[src/rtl/decode_and_execute_if.sv]
// Operand/select bundle into the ALU stage and the registered result back out.
// No handshake: a new operation is presented every cycle.
interface decode_and_execute_if;
  logic [3:0] rs;
  logic [3:0] rt;
  logic [2:0] sel;
  logic [3:0] rd;

  modport master (output rs, output rt, output sel, input rd);
  modport slave  (input rs, input rt, input sel, output rd);
endinterface

[src/rtl/decode_and_execute.sv]
// 4-bit ALU stage: decodes sel, computes add/sub/logic/shift/compare, registers rd.
// Latency 1 cycle; no backpressure, accepts a new operation every cycle.
module decode_and_execute (
  input  logic                  clk,
  input  logic                  rst_n,
  decode_and_execute_if.slave   bus
);

  logic       sub;
  logic [3:0] addb;
  logic [3:0] carry;
  logic [3:0] sum;
  logic [3:0] and_res;
  logic [3:0] or_res;
  logic [3:0] asr_res;
  logic [3:0] rol_res;
  logic       lt;
  logic       eq;
  logic [3:0] res;

  // Subtract reuses the adder as rs + ~rt + 1.
  assign sub      = (bus.sel == 3'b000);
  assign addb     = sub ? ~bus.rt : bus.rt;
  assign carry[0] = sub;

  genvar i;
  generate
    for (i = 0; i < 4; i++) begin : g_rca
      assign sum[i] = bus.rs[i] ^ addb[i] ^ carry[i];
      if (i < 3) begin : g_carry
        assign carry[i+1] = (bus.rs[i] & addb[i]) | (carry[i] & (bus.rs[i] ^ addb[i]));
      end
    end
  endgenerate

  assign and_res = bus.rs & bus.rt;
  assign or_res  = bus.rs | bus.rt;
  assign asr_res = {bus.rt[3], bus.rt[3:1]};
  assign rol_res = {bus.rs[2:0], bus.rs[3]};
  assign lt      = (bus.rs < bus.rt);
  assign eq      = (bus.rs == bus.rt);

  always_comb begin
    res = 4'b0000;
    case (bus.sel)
      3'b000:  res = sum;
      3'b001:  res = sum;
      3'b010:  res = and_res;
      3'b011:  res = or_res;
      3'b100:  res = asr_res;
      3'b101:  res = rol_res;
      3'b110:  res = {3'b101, lt};
      3'b111:  res = {3'b111, eq};
      default: res = 4'b0000;
    endcase
  end

  always_ff @(posedge clk or negedge rst_n) begin
    if (!rst_n) begin
      bus.rd <= 4'b0000;
    end else begin
      bus.rd <= res;
    end
  end

endmodule

[src/flat_wrapper.sv]
// flat-port wrapper written by rule: the top's interface ports become plain ports
module decode_and_execute_flat 
  (clk, rst_n, bus_rs, bus_rt, bus_sel, bus_rd);
  decode_and_execute_if bus_i ();
  input  logic clk;
  input  logic rst_n;
  input wire logic [$bits(bus_i.rs)-1:0] bus_rs;
  input wire logic [$bits(bus_i.rt)-1:0] bus_rt;
  input wire logic [$bits(bus_i.sel)-1:0] bus_sel;
  output wire logic [$bits(bus_i.rd)-1:0] bus_rd;
  assign bus_i.rs = bus_rs;
  assign bus_i.rt = bus_rt;
  assign bus_i.sel = bus_sel;
  assign bus_rd = bus_i.rd;
  decode_and_execute u_core (.clk(clk), .rst_n(rst_n), .bus(bus_i));
endmodule
[config.mk]
export PLATFORM = ihp-sg13g2
export DESIGN_NAME = decode_and_execute_flat
export DESIGN_NICKNAME = d
export VERILOG_FILES = /design/src/rtl/decode_and_execute_if.sv /design/src/rtl/decode_and_execute.sv /design/src/flat_wrapper.sv
export SDC_FILE = /design/constraint.sdc
export NUM_CORES = 1
export LEC_CHECK = 0
export BUFFER_PORTS_ARGS = -buffer_cell sg13g2_buf_4
export CAP_MARGIN = 20
export CORE_AREA = 18 18 81 84
export CTS_CLUSTER_SIZE = 5
export DETAILED_ROUTE_END_ITERATION = 12
export DIE_AREA = 0 0 99 102
export PLACE_DENSITY = 0.5
export SLEW_MARGIN = 10
export SYNTH_ARGS = -nofsm -noshare
export SYNTH_HDL_FRONTEND = slang
export SYNTH_SLANG_ARGS = --single-unit
[constraint.sdc]
create_clock -name clk -period 1.1 [get_ports clk]
set_clock_uncertainty 0.15 [all_clocks]
set_input_delay 0.055 -clock clk [delete_from_list [all_inputs] [get_ports clk]]
set_output_delay 0.055 -clock clk [all_outputs]
set_load 0.02 [all_outputs]
---- After elaboration in Yosys (flattened, before gate mapping) ----
Index checks and enable logic that the tools add are counted.
operators by class
  magnitude comparators ................... 1
  equality and inequality tests ........... 8
  multiplexer cells ....................... 2
  bitwise logic cells ..................... 20
  reductions and logical operators ........ 2
operator list
  cell                                           count
  case mux 4 bit (7 select lines)                1
  == test 3 bit, second input constant           4
  XOR 1 bit                                      8
  bitwise AND 1 bit                              6
  == test 3 x 2 -> 1 bit, second input constant  2
  bitwise AND 4 bit                              1
  == test 4 bit                                  1
  less-than comparator 4 bit                     1
  2-to-1 mux 4 bit                               1
  inverter 4 bit                                 1
  OR 4 bit                                       1
  == test 3 x 1 -> 1 bit, second input constant  1
  logical NOT 3 bit                              1
  OR 1 bit                                       3
  OR reduction 2 bit                             1
storage, ports and cells
  flip-flop bits (word level) ............. 4
  input bits .............................. 13

---- Longest topological paths before layout ----
Gate-level depths: netlist of run 1.
  depth after elaboration ................. 11
  mapped depth ............................ 7
  depth with buffers taken out ............ 6

---- Worst setup path after synthesis of run 1 ----
No wires, ideal clock.
  kind .................................... input-to-reg
  start point ............................. input bus_sel[2]
  end point ............................... register u_core.bus.rd[2] (netlist name)
  setup time .............................. 0.124 ns
  arrival time ............................ 0.728 ns
  required time ........................... 0.826 ns
  slack ................................... 0.098 ns
  stages .................................. 7
  cell sequence ........................... buf_8 or3_1 and2_1 a221oi_1 o21ai_1 xnor2_1 a21oi_1
between the ends
  cells in the longest elaborated chain, start to end .. 9
  elaborated cells on any way between the ends .. 21
  classes of those cells .................. eq/ne: 7; mux: 2; bitwise: 10; reduce/logical: 2
ends and longest elaborated chain
  what                               RTL line                                            text
  start: declaration                 flat_wrapper.sv:9                                   input wire logic [$bits(bus_i.sel)-1:0] bus_sel;
  logical NOT 3 bit                  decode_and_execute.sv:22, decode_and_execute.sv:45
  2-to-1 mux 4 bit                   decode_and_execute.sv:23                            assign addb = sub ? ~bus.rt : bus.rt;
  XOR 1 bit                          decode_and_execute.sv:31                            assign carry[i+1] = (bus.rs[i] & addb[i]) | (carry[i] & (bus.rs[i] ^ addb[i]));
  bitwise AND 1 bit                  decode_and_execute.sv:31
  OR 1 bit                           decode_and_execute.sv:31
  bitwise AND 1 bit                  decode_and_execute.sv:31
  OR 1 bit                           decode_and_execute.sv:31
  XOR 1 bit                          decode_and_execute.sv:29                            assign sum[i] = bus.rs[i] ^ addb[i] ^ carry[i];
  case mux 4 bit (7 select lines) *  decode_and_execute.sv:45                            case (bus.sel)
  named net u_core.res[2]            decode_and_execute.sv:19                            logic [3:0] res;
Mark *: on every way through the listed nets, which the timed path passes. The rest lies on a longest branch.

---- Final worst setup path of run 1 ----
  start point ............................. input bus_sel[0]
  end point ............................... register u_core.bus.rd[2] (netlist name)
between the ends
  cells in the longest elaborated chain, start to end .. 9
  elaborated cells on any way between the ends .. 21
  classes of those cells .................. eq/ne: 7; mux: 2; bitwise: 10; reduce/logical: 2
ends and longest elaborated chain
  what                               RTL line
  logical NOT 3 bit                  decode_and_execute.sv:22, decode_and_execute.sv:45
  2-to-1 mux 4 bit                   decode_and_execute.sv:23
  XOR 1 bit                          decode_and_execute.sv:31
  bitwise AND 1 bit                  decode_and_execute.sv:31
  OR 1 bit                           decode_and_execute.sv:31
  bitwise AND 1 bit                  decode_and_execute.sv:31
  OR 1 bit                           decode_and_execute.sv:31
  XOR 1 bit                          decode_and_execute.sv:29
  case mux 4 bit (7 select lines) *  decode_and_execute.sv:45
  named net u_core.res[2]            decode_and_execute.sv:19
Marks and branches as above.

==> metrics.md, run 1 <==
| Metric | Value |
|---|---|
| CP Depth | `7` |
| Vias per std cell | `roughly 6` |
| Syn Area/Cell | `~12 µm²` |
| Max reg flops | `4` |
| Tmin final | `0.9817 ns` |
| Initial drt markers | `47` |
| Inserted Diodes | `0` |
| Number of routed nets with antenna violations | `0` |
| Final Hold Viols | `0` |
| Setup-failing EPs final | `0` |
| CTS buffer count | `3` |
| Pins Over Slew Limit | `0` |
| Worst Path Buf+Inv | `1` |
| Outcome | `complete, no violations` |
| Clock Path Buffers | `2` |
| Synth top area share | `0.1670` |
| CP Class | `input pin to flop` |
| Initial antenna violation count | `0` |
| Max-cap viol count | `0` |
| Area Overhead vs Synth | `23.65%` |
| Max-fanout violation count | `0` |
| Chip height | `102 µm` |
| Worst setup SP type | `input pin` |
| Slew headroom | `0.9257` |
| CP endpoint | `u_core.bus.rd[2]` |
| Initial Utilization | `0.2928` |
| Non-Filler Instances | `about 130` |
| PortBufs | `16` |
| DRC | `0` |
| Number of cells produced by synthesis | `101` |
| Pin count of the biggest net entering global routing | `9` |
| WL Metal2 | `between 1500 and 2000 µm` |
| CTS tree | `done` |
| Post-synthesis xor/xnor area fraction | `0.1113` |
| Die X | `99 µm` |
| DR vias | `768` |
| Cell accounting for the most synthesized area | `dfrbpq_1` |
| Largest family of logic cells by synthesized area | `compound AO/OA/AOI/OAI gates` |
| Total I/O pin count | `17` |
| Drt first pass iters | `4` |
| # rows | `17` |
| Delay-heaviest family, CP | `compound AO/OA/AOI/OAI gates` |
| DRT Wirelength | `around 2600 µm` |
| Register area share after synthesis | `0.1670` |
| Clock-pin slew on the worst setup and hold paths | `0.03 ns` |
| DIE AREA | `slightly above 10,000 µm²` |
| Post-route core utilization | `0.3620` |
| Placed insts | `around 120` |
| Worst slew pin tran | `~0.19 ns` |
| Crit-path slowest cell | `or3_1` |
| Fin Setup TNS | `0 ns` |
| GRT Total Usage | `0.03817` |
| Area of placed instances | `roughly 1400 µm²` |
| Area contributors post-synth | `dfrbpq_1 17%, o21ai_1 15%, xnor2_1 7.4%` |
| Highest cell delay on the worst timing path | `0.19 ns` |
| Top Registers | `u_core.bus.rd x4` |
| Peak supply drop | `around 0.0014 V` |
| Setup crit start | `bus_sel[0]` |
| RSZ-0062 raised after global routing | `false` |
| Synth cell types | `26` |
| PwrDens | `around 350 nW/µm²` |
| Period utilization | `0.8924` |
| Number of synthesized register bits | `4` |
| Std-Cell Core Area | `4010 µm²` |
| Critical Path RT | `between 0.9 and 1 ns` |
| Clock Sinks | `4` |
| Final Cell Area | `between 1000 and 1500 µm²` |
| Synthesized cell area | `between 1000 and 1500 µm²` |
| Ys Warns | `1` |
| H-tree depth | `1` |
| Fmax | `1019 MHz` |
| Clock root cell | `buf_2` |
| Critical-path cell list | `buf_4 > or3_1 > and2_1 > a221oi_1 > o21ai_1 > xnor2_1 > a21oi_1` |
| Static Leak | `between 150 and 200 nW` |
| DR WL/cell | `between 20 and 25 µm` |
| Post-synthesis simple-gate area fraction | `0.2983` |
| Vias in the first global route | `around 780` |
| Hold Path Class | `input pin to flop` |
| First-pass GRT wire length | `approximately 4500 µm` |
| Crit Path Max Fanout | `4` |
| Crit end category | `flop` |
| Hold path cells | `4` |
| Most flops, register | `u_core.bus.rd` |
| Overflow after GRT | `0` |
| Design Power | `about 0.00051 W` |
| GP Congestion | `between 0.4 and 0.5` |
| TAP cells | `0` |
| NumNets Final | `approximately 140` |
| CTS resizes | `0` |
| Post-synthesis compound-gate area fraction | `0.3059` |
| Proportion of layout cells with a drive suffix above 1 | `0.1797` |
| Routed Metal4 length | `around 30 µm` |
| Syn_nets | `114` |
| Proportion of synthesized area in mux cells | `0` |
| WL Metal3 | `1099 µm` |
| Post-detail-place hpwl | `~2200 µm` |
| WP data arrival | `around 0.84 ns` |
layout by cell type (no fill, tap or decap), drive strengths merged, types with 4 or more instances in the layout:
cell type and n:
o21ai 20, nand3 6, nand2 8, nor2 4, dfrbpq 4, buf 34
xnor2 6, and2 5, inv 5, a21oi 9, nand2b 4, a22oi 5
through the flow:
stage               hold WS, ns  worst slack, ns
floorplan              0.002008          0.09837
global placement        0.09558         -0.02001
detailed placement      0.09639         -0.03057
CTS                     0.03693           0.1029
global route            0.04146          0.03321
finish                  0.03173           0.1183
cell type report:
class / instances / area (µm²)
multi-input cells: 84 / 840.1
fillers: 291 / 2558
inverters: 5 / 27.22
repair buffers: 32 / 361.1
clock buffers: 3 / 27.22
flip-flops and latches: 4 / 196.0
where the power goes:
part	total [W]	switching [W]	internal [W]
registers	0.000216	0.00000288	0.000213
clock network	0.0000864	0.0000332	0.0000530
logic	0.000204	0.000107	0.0000972
total	0.000506	0.000143	0.000364
synthesized netlist by cell type (all sizes together):
library cell  count
and2              5
o21ai            20
nand2b            4
nand3             6
and4              1
nor2b             3
nor4              2
a21o              1
nand2             8
or2               1
inv               5
nor2              4
a22oi             5
buf               8
a221oi            2
dfrbpq            4
a21oi             9
or3               1
xnor2             6
nor3              2
xor2              3
nand3b            1
how the worst min path moves through the flow:
stage,start,to,slack [ns]
after floorplan,rst_n,u_core.bus.rd[0],0.002
after global placement,rst_n,u_core.bus.rd[0],0.1
after detailed placement,rst_n,u_core.bus.rd[0],0.1
after CTS,bus_rs[3],u_core.bus.rd[0],0.04
after global routing,bus_rs[3],u_core.bus.rd[0],0.04
final,bus_rs[3],u_core.bus.rd[0],0.03
layer usage:
layer   part of all wire  global-route usage  vias to the layer above
Metal5                 0                   0                        -
Metal4             0.011                   0                        0
Metal3              0.41             0.05351                        6
Metal2              0.57              0.1044                      348
Metal1                 -                   -                      414
timing repair:
action	CTS	global route
setup buffers	0	0
endpoints found under the hold margin	4	0
hold buffers	1	0
kinds of logic (layout without fill, tap and decap cells):
group	count (synthesis)	count (layout)
buf+inv	13	40
simple gates	38	38
compound gates	37	37
xor+xnor	9	9
flops	4	4
No activity file was read; power rests on OpenSTA's default activity.
==> inputs of run 2 (changes only) <==
--- a/config.mk
+++ b/config.mk
@@ -11,6 +11,7 @@
 export CTS_CLUSTER_SIZE = 5
 export DETAILED_ROUTE_END_ITERATION = 12
 export DIE_AREA = 0 0 99 102
+export HOLD_SLACK_MARGIN = 0.06
 export PLACE_DENSITY = 0.5
 export SLEW_MARGIN = 10
 export SYNTH_ARGS = -nofsm -noshare
==> metrics.md, run 2 (synthesized netlist as in run 1, its figures left out) <==
| Metric | Value |
|---|---|
| Outcome | `complete, no violations (unchanged)` |
| Worst Path Buf+Inv | `1 (unchanged)` |
| Std-Cell Core Area | `4010 µm² (unchanged)` |
| CTS buffer count | `3 (unchanged)` |
| Sequential power share | `0.422 (was 0.427)` |
| Final Hold Viols | `0 (unchanged)` |
| Die X | `99 µm (unchanged)` |
| PortBufs | `16 (unchanged)` |
| Chip height | `102 µm (unchanged)` |
| Pins Over Slew Limit | `0 (unchanged)` |
| Clock Path Buffers | `2 (unchanged)` |
| NumNets Final | `145 (was 143)` |
| Routed Metal4 length | `21 µm (was 30 µm)` |
| Pin count of the biggest net entering global routing | `9 (unchanged)` |
| # rows | `17 (unchanged)` |
| Vias per std cell | `5.938 (was 6.000)` |
| Initial Utilization | `0.2928 (unchanged)` |
| Clock root cell | `buf_2 (unchanged)` |
| DIE AREA | `10,100 µm² (unchanged)` |
| Overflow after GRT | `0 (unchanged)` |
| Most common cell after layout, fill and taps aside | `o21ai_1 (unchanged)` |
| Proportion of layout cells with a drive suffix above 1 | `0.1769 (was 0.1797)` |
| Max reg flops | `4 (unchanged)` |
| WL Metal2 | `1542 µm (was 1519 µm)` |
| Clock network power share | `0.169 (was 0.171)` |
| Crit end category | `flop (unchanged)` |
| Setup-failing EPs final | `0 (unchanged)` |
| H-tree depth | `1 (unchanged)` |
| DRC | `0 (unchanged)` |
| Most frequent cells in the layout | `20 x o21ai_1, 15 x buf_4, 13 x buf_1, 9 x a21oi_1, 8 x nand2_1 (was 20 x o21ai_1, 16 x buf_4, 13 x buf_1, 9 x a21oi_1, 8 x nand2_1)` |
| Critical-path cell list | `buf_4 > or3_1 > and2_1 > a221oi_1 > o21ai_1 > xnor2_1 > a21oi_1 (unchanged)` |
| Number of routed nets with antenna violations | `0 (unchanged)` |
| Static Leak | `161.5 nW (was 162.9 nW)` |
| Placed insts | `124 (unchanged)` |
| Critical Path RT | `0.96 ns (about the same)` |
| Total I/O pin count | `17 (unchanged)` |
| Inserted Diodes | `0 (unchanged)` |
| Top Registers | `u_core.bus.rd x4 (unchanged)` |
| Pre-CTS setup slack | `-0.03057 ns (unchanged)` |
| DRT Wirelength | `2681 µm (was 2649 µm)` |
| GP Congestion | `0.4652 (unchanged)` |
| RSZ-0062 raised after global routing | `false (unchanged)` |
| Period utilization | `0.8924 (about the same)` |
| WP data arrival | `0.84 ns (about the same)` |
| Clock Sinks | `4 (unchanged)` |
| Crit Path Max Fanout | `4 (unchanged)` |
| Drt first pass iters | `4 (unchanged)` |
| Fmax | `1019 MHz (about the same)` |
| Setup ws final | `0.1184 ns (was 0.1183 ns)` |
| Area Overhead vs Synth | `27.05% (was 23.65%)` |
| Vias in the first global route | `795 (was 784)` |
| Post-route core utilization | `0.3719 (was 0.3620)` |
| Post-detail-place hpwl | `2214 µm (unchanged)` |
| Crit-path slowest cell | `or3_1 (unchanged)` |
| PwrDens | `343.3 nW/µm² (was 348.8 nW/µm²)` |
| Worst slew pin tran | `0.1862 ns (unchanged)` |
| CTS tree | `done (unchanged)` |
| Final Hold Slack | `0.05754 ns (was 0.03173 ns)` |
| Max-fanout violation count | `0 (unchanged)` |
| Initial antenna violation count | `0 (unchanged)` |
| DR vias | `772 (was 768)` |
| CP Class | `input pin to flop (unchanged)` |
| Internal Power | `0.0003684 W (was 0.0003635 W)` |
| Slew headroom | `0.9257 (unchanged)` |
| Switching Share | `0.2803 (was 0.2817)` |
| Clock-pin slew on the worst setup and hold paths | `0.03 ns (about the same)` |
| GRT Total Usage | `0.03849 (was 0.03817)` |
| Max-cap viol count | `0 (unchanged)` |
| Hold Path Class | `input pin to flop (unchanged)` |
| Post-CTS Setup Inserts | `0 (unchanged)` |
| Highest cell delay on the worst timing path | `0.19 ns (about the same)` |
| First-pass GRT wire length | `4500 µm (was 4456 µm)` |
| Delay-heaviest family, CP | `compound AO/OA/AOI/OAI gates (unchanged)` |
| WL Metal3 | `1117 µm (was 1099 µm)` |
| Peak supply drop | `0.001429 V (was 0.001428 V)` |
| DR WL/cell | `20.62 µm (was 20.70 µm)` |
| Tmin final | `0.9816 ns (was 0.9817 ns)` |
| TAP cells | `0 (unchanged)` |
| Initial drt markers | `58 (was 47)` |
| Most flops, register | `u_core.bus.rd (unchanged)` |
| Non-Filler Instances | `130 (was 128)` |
| Comb power frac | `0.409 (was 0.402)` |
| Worst setup SP type | `input pin (unchanged)` |
| Sw power | `0.0001435 W (was 0.0001426 W)` |
==> run 2: cell types whose count changed in the layout (fill, tap and decap cells not counted), sizes merged <==
cell         change
dlygate4sd2      +1
dlygate4sd3      +1
==> run 2: through the flow <==
stage	area (µm²)	power, W	setup TNS, ns
after global routing	1491	0.0005476	0
after detailed placement	1408	0.0004204	-0.03057
after floorplan	1174	0.0003440	0
after global placement	1408	0.0004187	-0.02001
final	1491	0.0005121	0
after CTS	1484	0.0005147	0
==> run 2: worst min-delay path: stages <==
cell	delay, ns
buf_4	0.07
nor2b_1	0.07
a21oi_1	0.05
o21ai_1	0.06
==> run 2: path summary, 6_finish.rpt <==
kind | end | from | slack (ns) | depth (start not counted)
worst max-delay path | u_core.bus.rd[2] | bus_sel[0] | 0.12 | 7
worst min-delay path | u_core.bus.rd[0] | bus_rt[3] | 0.06 | 4
max in group asynchronous | u_core.bus.rd[3] | rst_n | 0.45 | 2
min in group asynchronous | u_core.bus.rd[2] | rst_n | 0.33 | 2
==> run 2: power groups by stage <==
stage	combinational (W)	sequential, W	clock [W]
after floorplan	0.000116	0.000228	0
after global placement	0.000201	0.000218	0
after detailed placement	0.000203	0.000218	0
after CTS	0.000210	0.000216	0.0000887
after global routing	0.000232	0.000217	0.0000990
final	0.000210	0.000216	0.0000864
==> run 2: layer usage <==
metal | part of all wire | track usage
Metal5 | 0 | 0
Metal4 | 0.0078 | 0
Metal3 | 0.42 | 0.05388
Metal2 | 0.58 | 0.1053
==> run 2: final cells by class <==
type	count	area (µm²)
repair buffers	34	401.0
clock buffers	3	27.22
flip-flops and latches	4	196.0
multi-input cells	84	840.1
inverters	5	27.22
fillers	288	2518
==> run 2: what timing repair did <==
item	in CTS	in global routing
endpoints found under the hold margin	6	0
gates resized for setup	0	2
hold buffers	3	0
endpoints found under the setup margin	0	2
